File: src/rtl/tri_st_cntz64_seq.sv
// tri_st_cntz64_seq: iterative 64/32-bit leading/trailing zero counter, 16 bits per cycle
module tri_st_cntz64_seq #(
  parameter bit EARLY_OUT = 1'b1
) (
  input  logic        clk,
  input  logic        rst,
  input  logic        flush,
  input  logic        in_valid,
  output logic        in_ready,
  input  logic        word,
  input  logic        trailing,
  input  logic [0:63] data_i,
  output logic        out_valid,
  input  logic        out_ready,
  output logic [0:6]  count,
  output logic [0:5]  amt,
  output logic        right,
  output logic        zero
);
  typedef enum logic [1:0] {IDLE, SCAN, DONE} state_t;
  state_t state, nxt;
  logic [0:63] d;
  logic [0:15] c_q, chunk;
  logic        wd, tr, ph, found, nz, last, fin;
  logic [1:0]  idx, fi, pos;
  logic [4:0]  z;
  logic [6:0]  acc, val;
  function automatic logic [4:0] lz16(input logic [0:15] c);
    lz16 = 5'd16;
    for (int i = 15; i >= 0; i--) if (c[i]) lz16 = 5'(i);
  endfunction
  function automatic logic [4:0] tz16(input logic [0:15] c);
    tz16 = 5'd16;
    for (int i = 0; i < 16; i++) if (c[i]) tz16 = 5'(15 - i);
  endfunction
  // The chunk is prefetched into c_q one cycle ahead of its evaluation, so the
  // operand mux stays off the count path; ph marks the priming cycle.
  always_comb begin
    fi    = ph ? idx + 2'd1 : 2'd0;
    pos   = tr ? ~fi : (wd ? {1'b1, fi[0]} : fi);
    chunk = d[{pos, 4'b0000} +: 16];
    z     = tr ? tz16(c_q) : lz16(c_q);
    nz    = |c_q;
    last  = idx == (wd ? 2'd1 : 2'd3);
    fin   = ph & (last | (EARLY_OUT & nz));
    val   = {1'b0, idx, 4'b0000} + {2'b00, z};
  end
  always_comb begin
    nxt = state;
    case (state)
      IDLE:    nxt = (in_valid & ~flush) ? SCAN : IDLE;
      SCAN:    nxt = flush ? IDLE : (fin ? DONE : SCAN);
      DONE:    nxt = (flush | out_ready) ? IDLE : DONE;
      default: nxt = IDLE;
    endcase
  end
  always_ff @(posedge clk or posedge rst)
    if (rst) state <= IDLE;
    else state <= nxt;
  always_ff @(posedge clk or posedge rst) begin
    if (rst) begin
      d     <= '0;
      wd    <= 1'b0;
      tr    <= 1'b0;
      ph    <= 1'b0;
      found <= 1'b0;
      idx   <= '0;
      acc   <= '0;
      c_q   <= '0;
      count <= '0;
      right <= 1'b0;
      zero  <= 1'b0;
    end else begin
      if (state == IDLE && in_valid && !flush) begin
        d     <= data_i;
        wd    <= word;
        tr    <= trailing;
        ph    <= 1'b0;
        found <= 1'b0;
        idx   <= '0;
        acc   <= '0;
      end
      if (state == SCAN && !flush) begin
        c_q <= chunk;
        ph  <= 1'b1;
        if (ph) begin
          idx <= idx + 2'd1;
          if (nz && !found) begin
            found <= 1'b1;
            acc   <= val;
          end
        end
        if (fin) begin
          count <= found ? acc : val;
          right <= tr;
          zero  <= ~found & ~nz;
        end
      end
    end
  end
  assign in_ready  = state == IDLE;
  assign out_valid = state == DONE;
  assign amt       = count[1:6];
endmodule

File: config.mk
export PLATFORM = ihp-sg13g2
export DESIGN_NAME = tri_st_cntz64_seq
export DESIGN_NICKNAME = d
export VERILOG_FILES = /design/src/rtl/tri_st_cntz64_seq.sv
export SDC_FILE = /design/constraint.sdc
export NUM_CORES = 1
export LEC_CHECK = 0
export BUFFER_PORTS_ARGS = -buffer_cell sg13g2_buf_2
export CORE_ASPECT_RATIO = 0.75
export CORE_MARGIN = 30
export CORE_UTILIZATION = 51
export CTS_CLUSTER_SIZE = 5
export DETAILED_ROUTE_END_ITERATION = 8
export MAX_ROUTING_LAYER = Metal4
export PLACE_DENSITY = 0.75
export SYNTH_ARGS = -nofsm -noshare
export SYNTH_HDL_FRONTEND = slang
export SYNTH_SLANG_ARGS = --single-unit
File: constraint.sdc
create_clock -name clk -period 2.4 [get_ports clk]
set_clock_uncertainty 0.05 [all_clocks]
set_input_delay 0.48 -clock clk [delete_from_list [all_inputs] [get_ports clk]]
set_output_delay 0.48 -clock clk [all_outputs]
set_load 0.005 [all_outputs]
==> out/metrics.yaml, run 1 <==
r2r_slack_ns: 0.69
fin_crit_ns: 1.71
hold_buffers: 0
io_buffers: 87
fill_cells: 855
core_um2: 17500
avgSynthCellArea_um2: 20.7
drc: 0
maxSlewViolCount: 0
synth-simple-area-share_pct: 14.1
setup_slack_ns: 0.688
vias: 3492
max_slew_margin_pct: 88.9
leakage_uw: 0.505
muxShareOfSynthArea_pct: 20.6
synth.distinct_cells: 31
ios: 88
drv_fanout: 1
die_w_um: 215
synthesis.area_um2: 9140
regToRegEndpoint: "count[6]"
nets: 630
htreeDepth: 4
die_area_um2: 37800
cts_repair_resize_count: 0
place_congestion: 0.654
first_iter_violations: 126
dp_hpwl_mm: 14.0
cts-root-buf: "buf_8"
antenna_found_initial: 0
hold_viol: 0
arrival_ns: 1.83
wl_per_cell_um: 30.3
grt_usage_pct: 8.51
worst-setup-path-type: "flop to flop"
drt-total-wl_mm: 17.1
max_cap_viol_count: 0
synth-xor-area-share_pct: 0.794
fmax_ghz: 0.584
place_ws_ns: 0.675
yosys_register_bits: 104
synth_seq_area_share_pct: 55.7
yosysWarningCount: 1
area.growth.synth_to_final_pct: 16.8
crit_end: "count[6]"
num_tap_cells: 0
worst_pin_slew_ns: 0.280
drive_gt1_share_pct: 20.0
syn_inst: 441
die_y_um: 176
cp_max_fo: 8
violations: "fanout limit"
worstSkewPairLatency_ns: 0.30
cts_tree: "done"
tns_ns: 0
placed_cells: 540
p_per_area_nw_per_um2: 559
rows: 30
cp-start-kind: "flop"
antenna_cells: 0
multiInputGateArea_um2: 3630
fin_crit_sh_pct: 71.3
final_cell_mix: "mux2_1, dfrbpq_1, buf_2"
ant_nets: 0
status: "finished, violations left"
cts_setup_buffers: 0
fin_total_pwr_uw: 5970
grt_overflow: 0
grt_max_degree: 17
clkSinkCount: 104
synth_compound_area_share_pct: 4.25
regArea_um2: 5090
required_ns: 2.51
setup_violations: 0
clock_path_buffers: 2
grt_pass1_vias: 3893
ys.flop_type: "dfrbpq_1"
worst_r2r_path_depth: 8
synth_comb_area_leader: "multiplexers"
worstHoldPathType: "flop to flop"
start_util_pct: 52.3
drtPass1Iterations: 4
cts.clk_slew.worst_paths_ns: 0.03
max-vdd-ir-drop_v: 0.00978
grt_pass1_wl_mm: 26.5
cp-end-kind: "flop"
rsz0062_at_grt: "no"
setup.worst_path.start: "c_q[0]"
r2r_start: "c_q[0]"
cts_inserted_buffers: 17
viasPerCell: 6.18
synthesis.nets: 512
final_cells: 565
-- report_power, final --
group	internal [uW]	switching, uW
Combinational	656	471
Sequential	3060	290
Clock	1010	487
Total	4730	1250
-- flip-flops by register name, summed over array words and instances, names as in the netlist --
signal / count
zero: 1
d: 64
tr: 1
idx: 2
c_q: 16
count: 7
found: 1
acc: 7
right: 1
state: 2
wd: 1
ph: 1
-- stage by stage --
step | util [%] | instance area (um2) | hold slack (ns)
2_1_floorplan | - | 9140 | 0.205
3_3_place_gp | 56.6 | 9890 | 0.218
3_5_place_dp | 56.6 | 9890 | 0.219
4_1_cts | 61.1 | 10700 | 0.227
5_1_grt | 61.1 | 10700 | 0.243
6_report | 61.1 | 10700 | 0.225
-- how the worst min path moves through the flow --
stage | startpoint | end | slack (ns) | cells after the start
global route | acc[6] | acc[6] | 0.24 | 1
CTS | acc[6] | acc[6] | 0.23 | 1
detailed placement | acc[6] | acc[6] | 0.22 | 1
finish | acc[6] | acc[6] | 0.23 | 1
floorplan | acc[6] | acc[6] | 0.21 | 1
global placement | acc[6] | acc[6] | 0.22 | 1
-- cells by family (layout without fill, tap and decap cells) --
group,after synthesis,count (layout)
AO/OA/AOI/OAI,39,39
buffers and inverters,41,165
AND/OR/NAND/NOR,148,148
multiplexers,104,104
XOR/XNOR,5,5
flip-flops,104,104
-- routing by layer --
metal,part of all wire (%),wire (um),global-route usage (%)
Metal2,47,8060,13.2
Metal3,52,8810,11.6
Metal4,1.4,233,0
Metal5,0,0,-
-- cell type report --
class                           count  area share [%]
Timing Repair Buffer              132            10.5
Clock inverter                      8           0.408
Inverter                            8           0.425
Multi-Input combinational cell    296            34.0
Clock buffer                       17            7.01
Sequential cell                   104            47.7
-- synth_stat cells, drive strengths merged, types with 3 or more instances --
cell / instances / area [um2]
nand3: 11 / 99.8
nor2: 64 / 464
nand2: 16 / 120
nand2b: 7 / 63.5
nor2b: 9 / 85.3
nor4: 6 / 109
inv: 8 / 43.5
nand3b: 3 / 38.1
a22oi: 4 / 43.4
dfrbpq: 104 / 5090
xnor2: 4 / 58.1
buf: 33 / 372
a21oi: 7 / 63.5
mux2: 104 / 1890
o21ai: 21 / 191
nor3: 19 / 172
or2: 3 / 27.2
a21o: 6 / 76.2
and2: 6 / 54.4
-- worst max-delay path, cell delays in order, from the launching register on --
cell and delay, ns:
dfrbpq_1 0.24, nor4_2 0.26, and4_1 0.31, o21ai_1 0.13
nor2b_2 0.13, buf_1 0.14, buf_1 0.15, nand3_1 0.07
nand3b_1 0.09
Power figures use the tool's default switching activity.
==> run 2: changes to the inputs <==
--- a/config.mk
+++ b/config.mk
@@ -5,14 +5,15 @@
 export SDC_FILE = /design/constraint.sdc
 export NUM_CORES = 1
 export LEC_CHECK = 0
+export ABC_AREA = 1
 export BUFFER_PORTS_ARGS = -buffer_cell sg13g2_buf_2
 export CORE_ASPECT_RATIO = 0.75
 export CORE_MARGIN = 30
-export CORE_UTILIZATION = 51
+export CORE_UTILIZATION = 57
 export CTS_CLUSTER_SIZE = 5
 export DETAILED_ROUTE_END_ITERATION = 8
 export MAX_ROUTING_LAYER = Metal4
-export PLACE_DENSITY = 0.75
+export PLACE_DENSITY = 0.79
 export SYNTH_ARGS = -nofsm -noshare
 export SYNTH_HDL_FRONTEND = slang
 export SYNTH_SLANG_ARGS = --single-unit
==> constraint.sdc (replaced) <==
create_clock -name clk -period 1.7 [get_ports clk]
set_clock_uncertainty 0.05 [all_clocks]
set_input_delay 0.34 -clock clk [delete_from_list [all_inputs] [get_ports clk]]
set_output_delay 0.34 -clock clk [all_outputs]
set_load 0.005 [all_outputs]
==> run 2 against run 1 <==
The flow still finishes with violations (fanout limit). Clock power grew 43%. Count of clock-buffer cells in the layout unchanged. Cell area increased by 2.7%. Largest cell class unchanged. Critical path type unchanged. Die area down 6.8%. Hold slack worse by 0.081 ns. Fmax is 15% higher.
==> out/metrics.yaml, run 2 <==
status: "finished, violations left"
violations: "fanout limit"
fmax_ghz: 0.669
first_iter_violations: 210
synth_top_area_share_pct: 55.2
cts_repair_resize_count: 0
wl_metal4_um: 492
viasPerCell: 5.84
clkSinkCount: 104
final_common_cell: "dfrbpq_1"
tns_ns: 0
reg.largest.list: "d x64, c_q x16"
worst-setup-path-type: "flop to flop"
hold_buffers: 0
grt_usage_pct: 9.62
yosys_register_bits: 104
synth_most_common_cell: "dfrbpq_1"
ios: 88
worstSkewPairLatency_ns: 0.30
cts_inserted_buffers: 17
worst_pin_slew_ns: 0.311
cp_max_fo: 8
grt_overflow: 0
max-vdd-ir-drop_v: 0.0143
synth_commonest_cells: "dfrbpq_1, a21oi_1, nand2_1"
rsz0062_at_grt: "no"
p_per_area_nw_per_um2: 835
grt_pass1_wl_mm: 27.9
fin_total_pwr_uw: 9160
htreeDepth: 4
regArea_um2: 5090
nets: 763
cts.clk_slew.worst_paths_ns: 0.03
io_buffers: 87
grt_max_degree: 17
ant_nets: 0
die_area_um2: 35200
route.metal3.wl_mm: 8.35
yosysWarningCount: 1
synth_seq_area_share_pct: 55.2
fin_crit_ns: 1.49
die_y_um: 170
top_register: "d"
worstHoldPathType: "input port to flop"
num_tap_cells: 0
multiInputGateArea_um2: 3370
synthesis.area_um2: 9220
avgSynthCellArea_um2: 16.5
drtPass1Iterations: 4
maxSlewViolCount: 0
r2r_slack_ns: 0.21
drv_fanout: 1
core_um2: 16000
antenna_found_initial: 0
wl_metal2_mm: 9.26
rows: 29
hold_viol: 0
wl_per_cell_um: 25.9
start_util_pct: 57.5
yosysTopAreaCell: "dfrbpq_1"
antenna_cells: 0
fin_crit_sh_pct: 87.9
place_congestion: 0.655
max_cap_viol_count: 0
required_ns: 1.82
grt_pass1_vias: 4331
drc: 0
synthTopCellsByArea: "dfrbpq_1, a21oi_1, mux2_1"
drt-total-wl_mm: 18.1
syn_inst: 560
synthesis.nets: 631
clock_path_buffers: 2
drive_gt1_share_pct: 20.9
largest_reg_flops: 64
cp-end-kind: "flop"
final_core_util_pct: 68.4
arrival_ns: 1.61
area.growth.synth_to_final_pct: 18.9
min_path_cells: 2
synth.distinct_cells: 24
worst_r2r_path_depth: 9
cts-root-buf: "buf_8"
cts_setup_buffers: 0
cts_tree: "done"
die_w_um: 207
ys.flop_type: "dfrbpq_1"
dp_hpwl_mm: 14.5
cp-start-kind: "flop"
final_cell_mix: "dfrbpq_1, buf_2, a21oi_1"
vias: 4074
top_layer: "Metal4"
max_slew_margin_pct: 87.6
fill_cells: 740
setup_violations: 0
leakage_uw: 0.399
## run 2: kinds of logic (layout without fill, tap and decap cells)
| logic type | count (synthesis) | in the layout | share of synthesized area (%) |
|---|---|---|---|
| DFF | 104 | 104 | 55.2 |
| AOI/OAI and AO/OA | 122 | 122 | 12.5 |
| buffers and inverters | 106 | 244 | 8.20 |
| and+or+nand+nor | 192 | 192 | 17.1 |
| muxes | 33 | 33 | 6.49 |
| xor gates and xnor gates | 3 | 3 | 0.472 |
## run 2: path summary, 6_finish.rpt
check / from / to
max: idx[1] / c_q[10]
min: out_ready / state[1]
max reg2reg: idx[1] / c_q[10]
min reg2reg: acc[3] / acc[3]
max in group asynchronous: rst / c_q[12]
min in group asynchronous: rst / d[5]
## run 2: stage by stage
stage	setup slack (ns)	std cells	instance area, um2	hold slack, ns
2_1_floorplan	0.192	560	9220	0.206
3_3_place_gp	0.271	673	10200	0.219
3_5_place_dp	0.242	673	10200	0.224
4_1_cts	0.220	698	11000	0.119
5_1_grt	0.0753	698	11000	0.130
6_report	0.205	698	11000	0.144
## run 2: worst max-delay path, stage by stage (launching register included)
cell,delay [ns]
dfrbpq_1,0.24
xnor2_1,0.15
nor2_2,0.06
nand3b_1,0.12
nand2_2,0.11
buf_1,0.15
buf_1,0.19
nand2b_1,0.12
a21oi_1,0.10
a22oi_1,0.07
## run 2: final cells by class
cell class / instances / area share, %
sequential: 104 / 46.4
clock inverter: 8 / 0.397
multi-input combinational: 350 / 30.7
timing repair buffer: 147 / 11.7
clock buffer: 17 / 6.83
inverter: 72 / 3.94
## run 2: metal layers
layer   GRT usage [%]  up-vias
Metal4              0        0
Metal1              -     2167
Metal5              -        -
Metal2           16.9     1818
Metal3           11.4       89
## run 2: report_power, final
part           switching, uW  internal (uW)
combinational           1250            997
sequential               309           4480
clock                    707           1420
total                   2260           6900
==> run 3: changes to the inputs <==
==> config.mk (replaced) <==
export PLATFORM = ihp-sg13g2
export DESIGN_NAME = tri_st_cntz64_seq
export DESIGN_NICKNAME = d
export VERILOG_FILES = /design/src/rtl/tri_st_cntz64_seq.sv
export SDC_FILE = /design/constraint.sdc
export NUM_CORES = 1
export LEC_CHECK = 0
export ABC_AREA = 1
export CORE_MARGIN = 30
export CORE_UTILIZATION = 59
export CTS_CLUSTER_SIZE = 5
export DETAILED_ROUTE_END_ITERATION = 8
export DONT_BUFFER_PORTS = 1
export MAX_ROUTING_LAYER = Metal4
export PLACE_DENSITY = 0.75
export SYNTH_ARGS = -nofsm -noshare
export SYNTH_HDL_FRONTEND = slang
export SYNTH_SLANG_ARGS = --single-unit
==> run 3 against run 2 <==
The run still ends with fanout limit unresolved. Non-clock buffer count is 84 lower. Setup slack better by 0.048 ns. Routed wire length down 4.9%. Highest routed layer unchanged. Sequential cell count did not move. Fmax grew 3.3%. Power is 11% lower.
==> out/metrics.yaml, run 3 (synthesis gave the netlist of run 2 again) <==
nets: 679
area.growth.synth_to_final_pct: 6.32
setup_violations: 0
regToRegEndpoint: "c_q[3]"
rsz0062_at_grt: "no"
max-vdd-ir-drop_v: 0.0121
ios: 88
grt_pass1_wl_mm: 26.7
cp_max_fo: 8
final_cell_mix: "dfrbpq_1, a21oi_1, nand2_1"
clock_path_buffers: 2
cts_repair_resize_count: 0
r2r_start: "idx[1]"
clkSinkCount: 104
cts_inserted_buffers: 17
antenna_cells: 0
cp-start-kind: "flop"
drive_gt1_share_pct: 8.63
cts-root-buf: "buf_4"
route.metal3.wl_mm: 7.25
fmax_ghz: 0.691
setup.worst_path.start: "idx[1]"
cp_cell_sequence: "xnor2_1, nor2_2, nand3b_1, nand2_2, inv_4, buf_1, buf_1, a21oi_1, a21oi_1, a22oi_1"
grt_max_degree: 17
wl_metal2_mm: 9.40
core_um2: 15500
rows: 33
vias: 3829
die_area_um2: 34200
ant_nets: 0
reg.largest.list: "d x64, c_q x16"
cts_setup_buffers: 0
dp_hpwl_mm: 14.1
arrival_ns: 1.59
status: "finished, violations left"
drc: 0
top_register: "d"
die_w_um: 185
tns_ns: 0
grt_usage_pct: 9.50
fin_crit_ns: 1.45
drt-total-wl_mm: 17.2
cp-end-kind: "flop"
wl_metal4_um: 561
antenna_found_initial: 0
required_ns: 1.85
cts.clk_slew.worst_paths_ns: 0.04
wl_per_cell_um: 28.0
first_iter_violations: 162
io_buffers: 0
place_congestion: 0.643
largest_reg_flops: 64
max_slew_margin_pct: 89.3
grt_pass1_vias: 4065
leakage_uw: 0.407
drtPass1Iterations: 4
hold_buffers: 0
cp_slowest_cell: "dfrbpq_1"
fin_crit_sh_pct: 85.1
drv_fanout: 1
viasPerCell: 6.24
die_y_um: 185
cts_tree: "done"
r2r_slack_ns: 0.25
final_core_util_pct: 63.2
final_common_cell: "dfrbpq_1"
holdPathEnd: "state[1]"
p_per_area_nw_per_um2: 827
num_tap_cells: 0
worst-setup-path-type: "flop to flop"
worst_r2r_path_depth: 10
hold_viol: 0
worstSkewPairLatency_ns: 0.33
top_layer: "Metal4"
worst_pin_slew_ns: 0.267
grt_overflow: 0
htreeDepth: 4
crit_path_max_incr_delay_ns: 0.24
violations: "fanout limit"
maxSlewViolCount: 0
min_path_cells: 1
worstHoldPathType: "input port to flop"
max_cap_viol_count: 0
holdCritStartpoint: "out_ready"
start_util_pct: 59.5
[run 3: cell types whose count changed in the layout (fill, tap and decap cells not counted), sizes merged]
| cell | change |
|---|---|
| buf | -84 |
[run 3: per-stage QoR]
| step | setup WS, ns | area [um2] | total power [uW] | std cells | hold WS (ns) |
|---|---|---|---|---|---|
| after floorplan | 0.192 | 9220 | 6290 | 560 | 0.206 |
| after global placement | 0.309 | 9370 | 6760 | 589 | 0.216 |
| after global routing | 0.125 | 9810 | 8520 | 614 | 0.0162 |
| final | 0.253 | 9810 | 8110 | 614 | 0.0394 |
| after detailed placement | 0.292 | 9370 | 6830 | 589 | 0.224 |
| after CTS | 0.266 | 9810 | 8150 | 614 | 0.0247 |
[run 3: layout make-up]
class / instances / area [um2]
Timing Repair Buffer: 63 / 472
Multi-Input combinational cell: 350 / 3370
Fill cell: 791 / 5700
Sequential cell: 104 / 5090
Clock inverter: 8 / 43.5
Inverter: 72 / 432
Clock buffer: 17 / 392
[run 3: how the worst max path moves through the flow]
stage	depth (start not counted)	end
finish	10	c_q[3]
CTS	10	c_q[3]
detailed placement	10	c_q[3]
floorplan	1	acc[0]
global route	12	count[6]
global placement	5	d[20]
[run 3: per-layer routing]
metal | vias to the layer above | GRT usage (%)
Metal1 | 2003 | -
Metal2 | 1743 | 17.8
Metal3 | 83 | 10.4
Metal4 | 0 | 0.0130
Metal5 | - | -
[run 3: worst max-delay path, delay by kind of cell, from the launching register on]
kind / cells / cell delay (ns)
AOI/OAI and AO/OA: 3 / 0.27
and+or+nand+nor: 3 / 0.27
xor gates and xnor gates: 1 / 0.15
buffers and inverters: 3 / 0.31
DFF: 1 / 0.24
[run 3: where the power goes]
part | internal [uW] | total [uW] | switching [uW]
Sequential | 4470 | 4790 | 316
Clock | 724 | 1310 | 585
Combinational | 824 | 2010 | 1190
Total | 6020 | 8110 | 2090
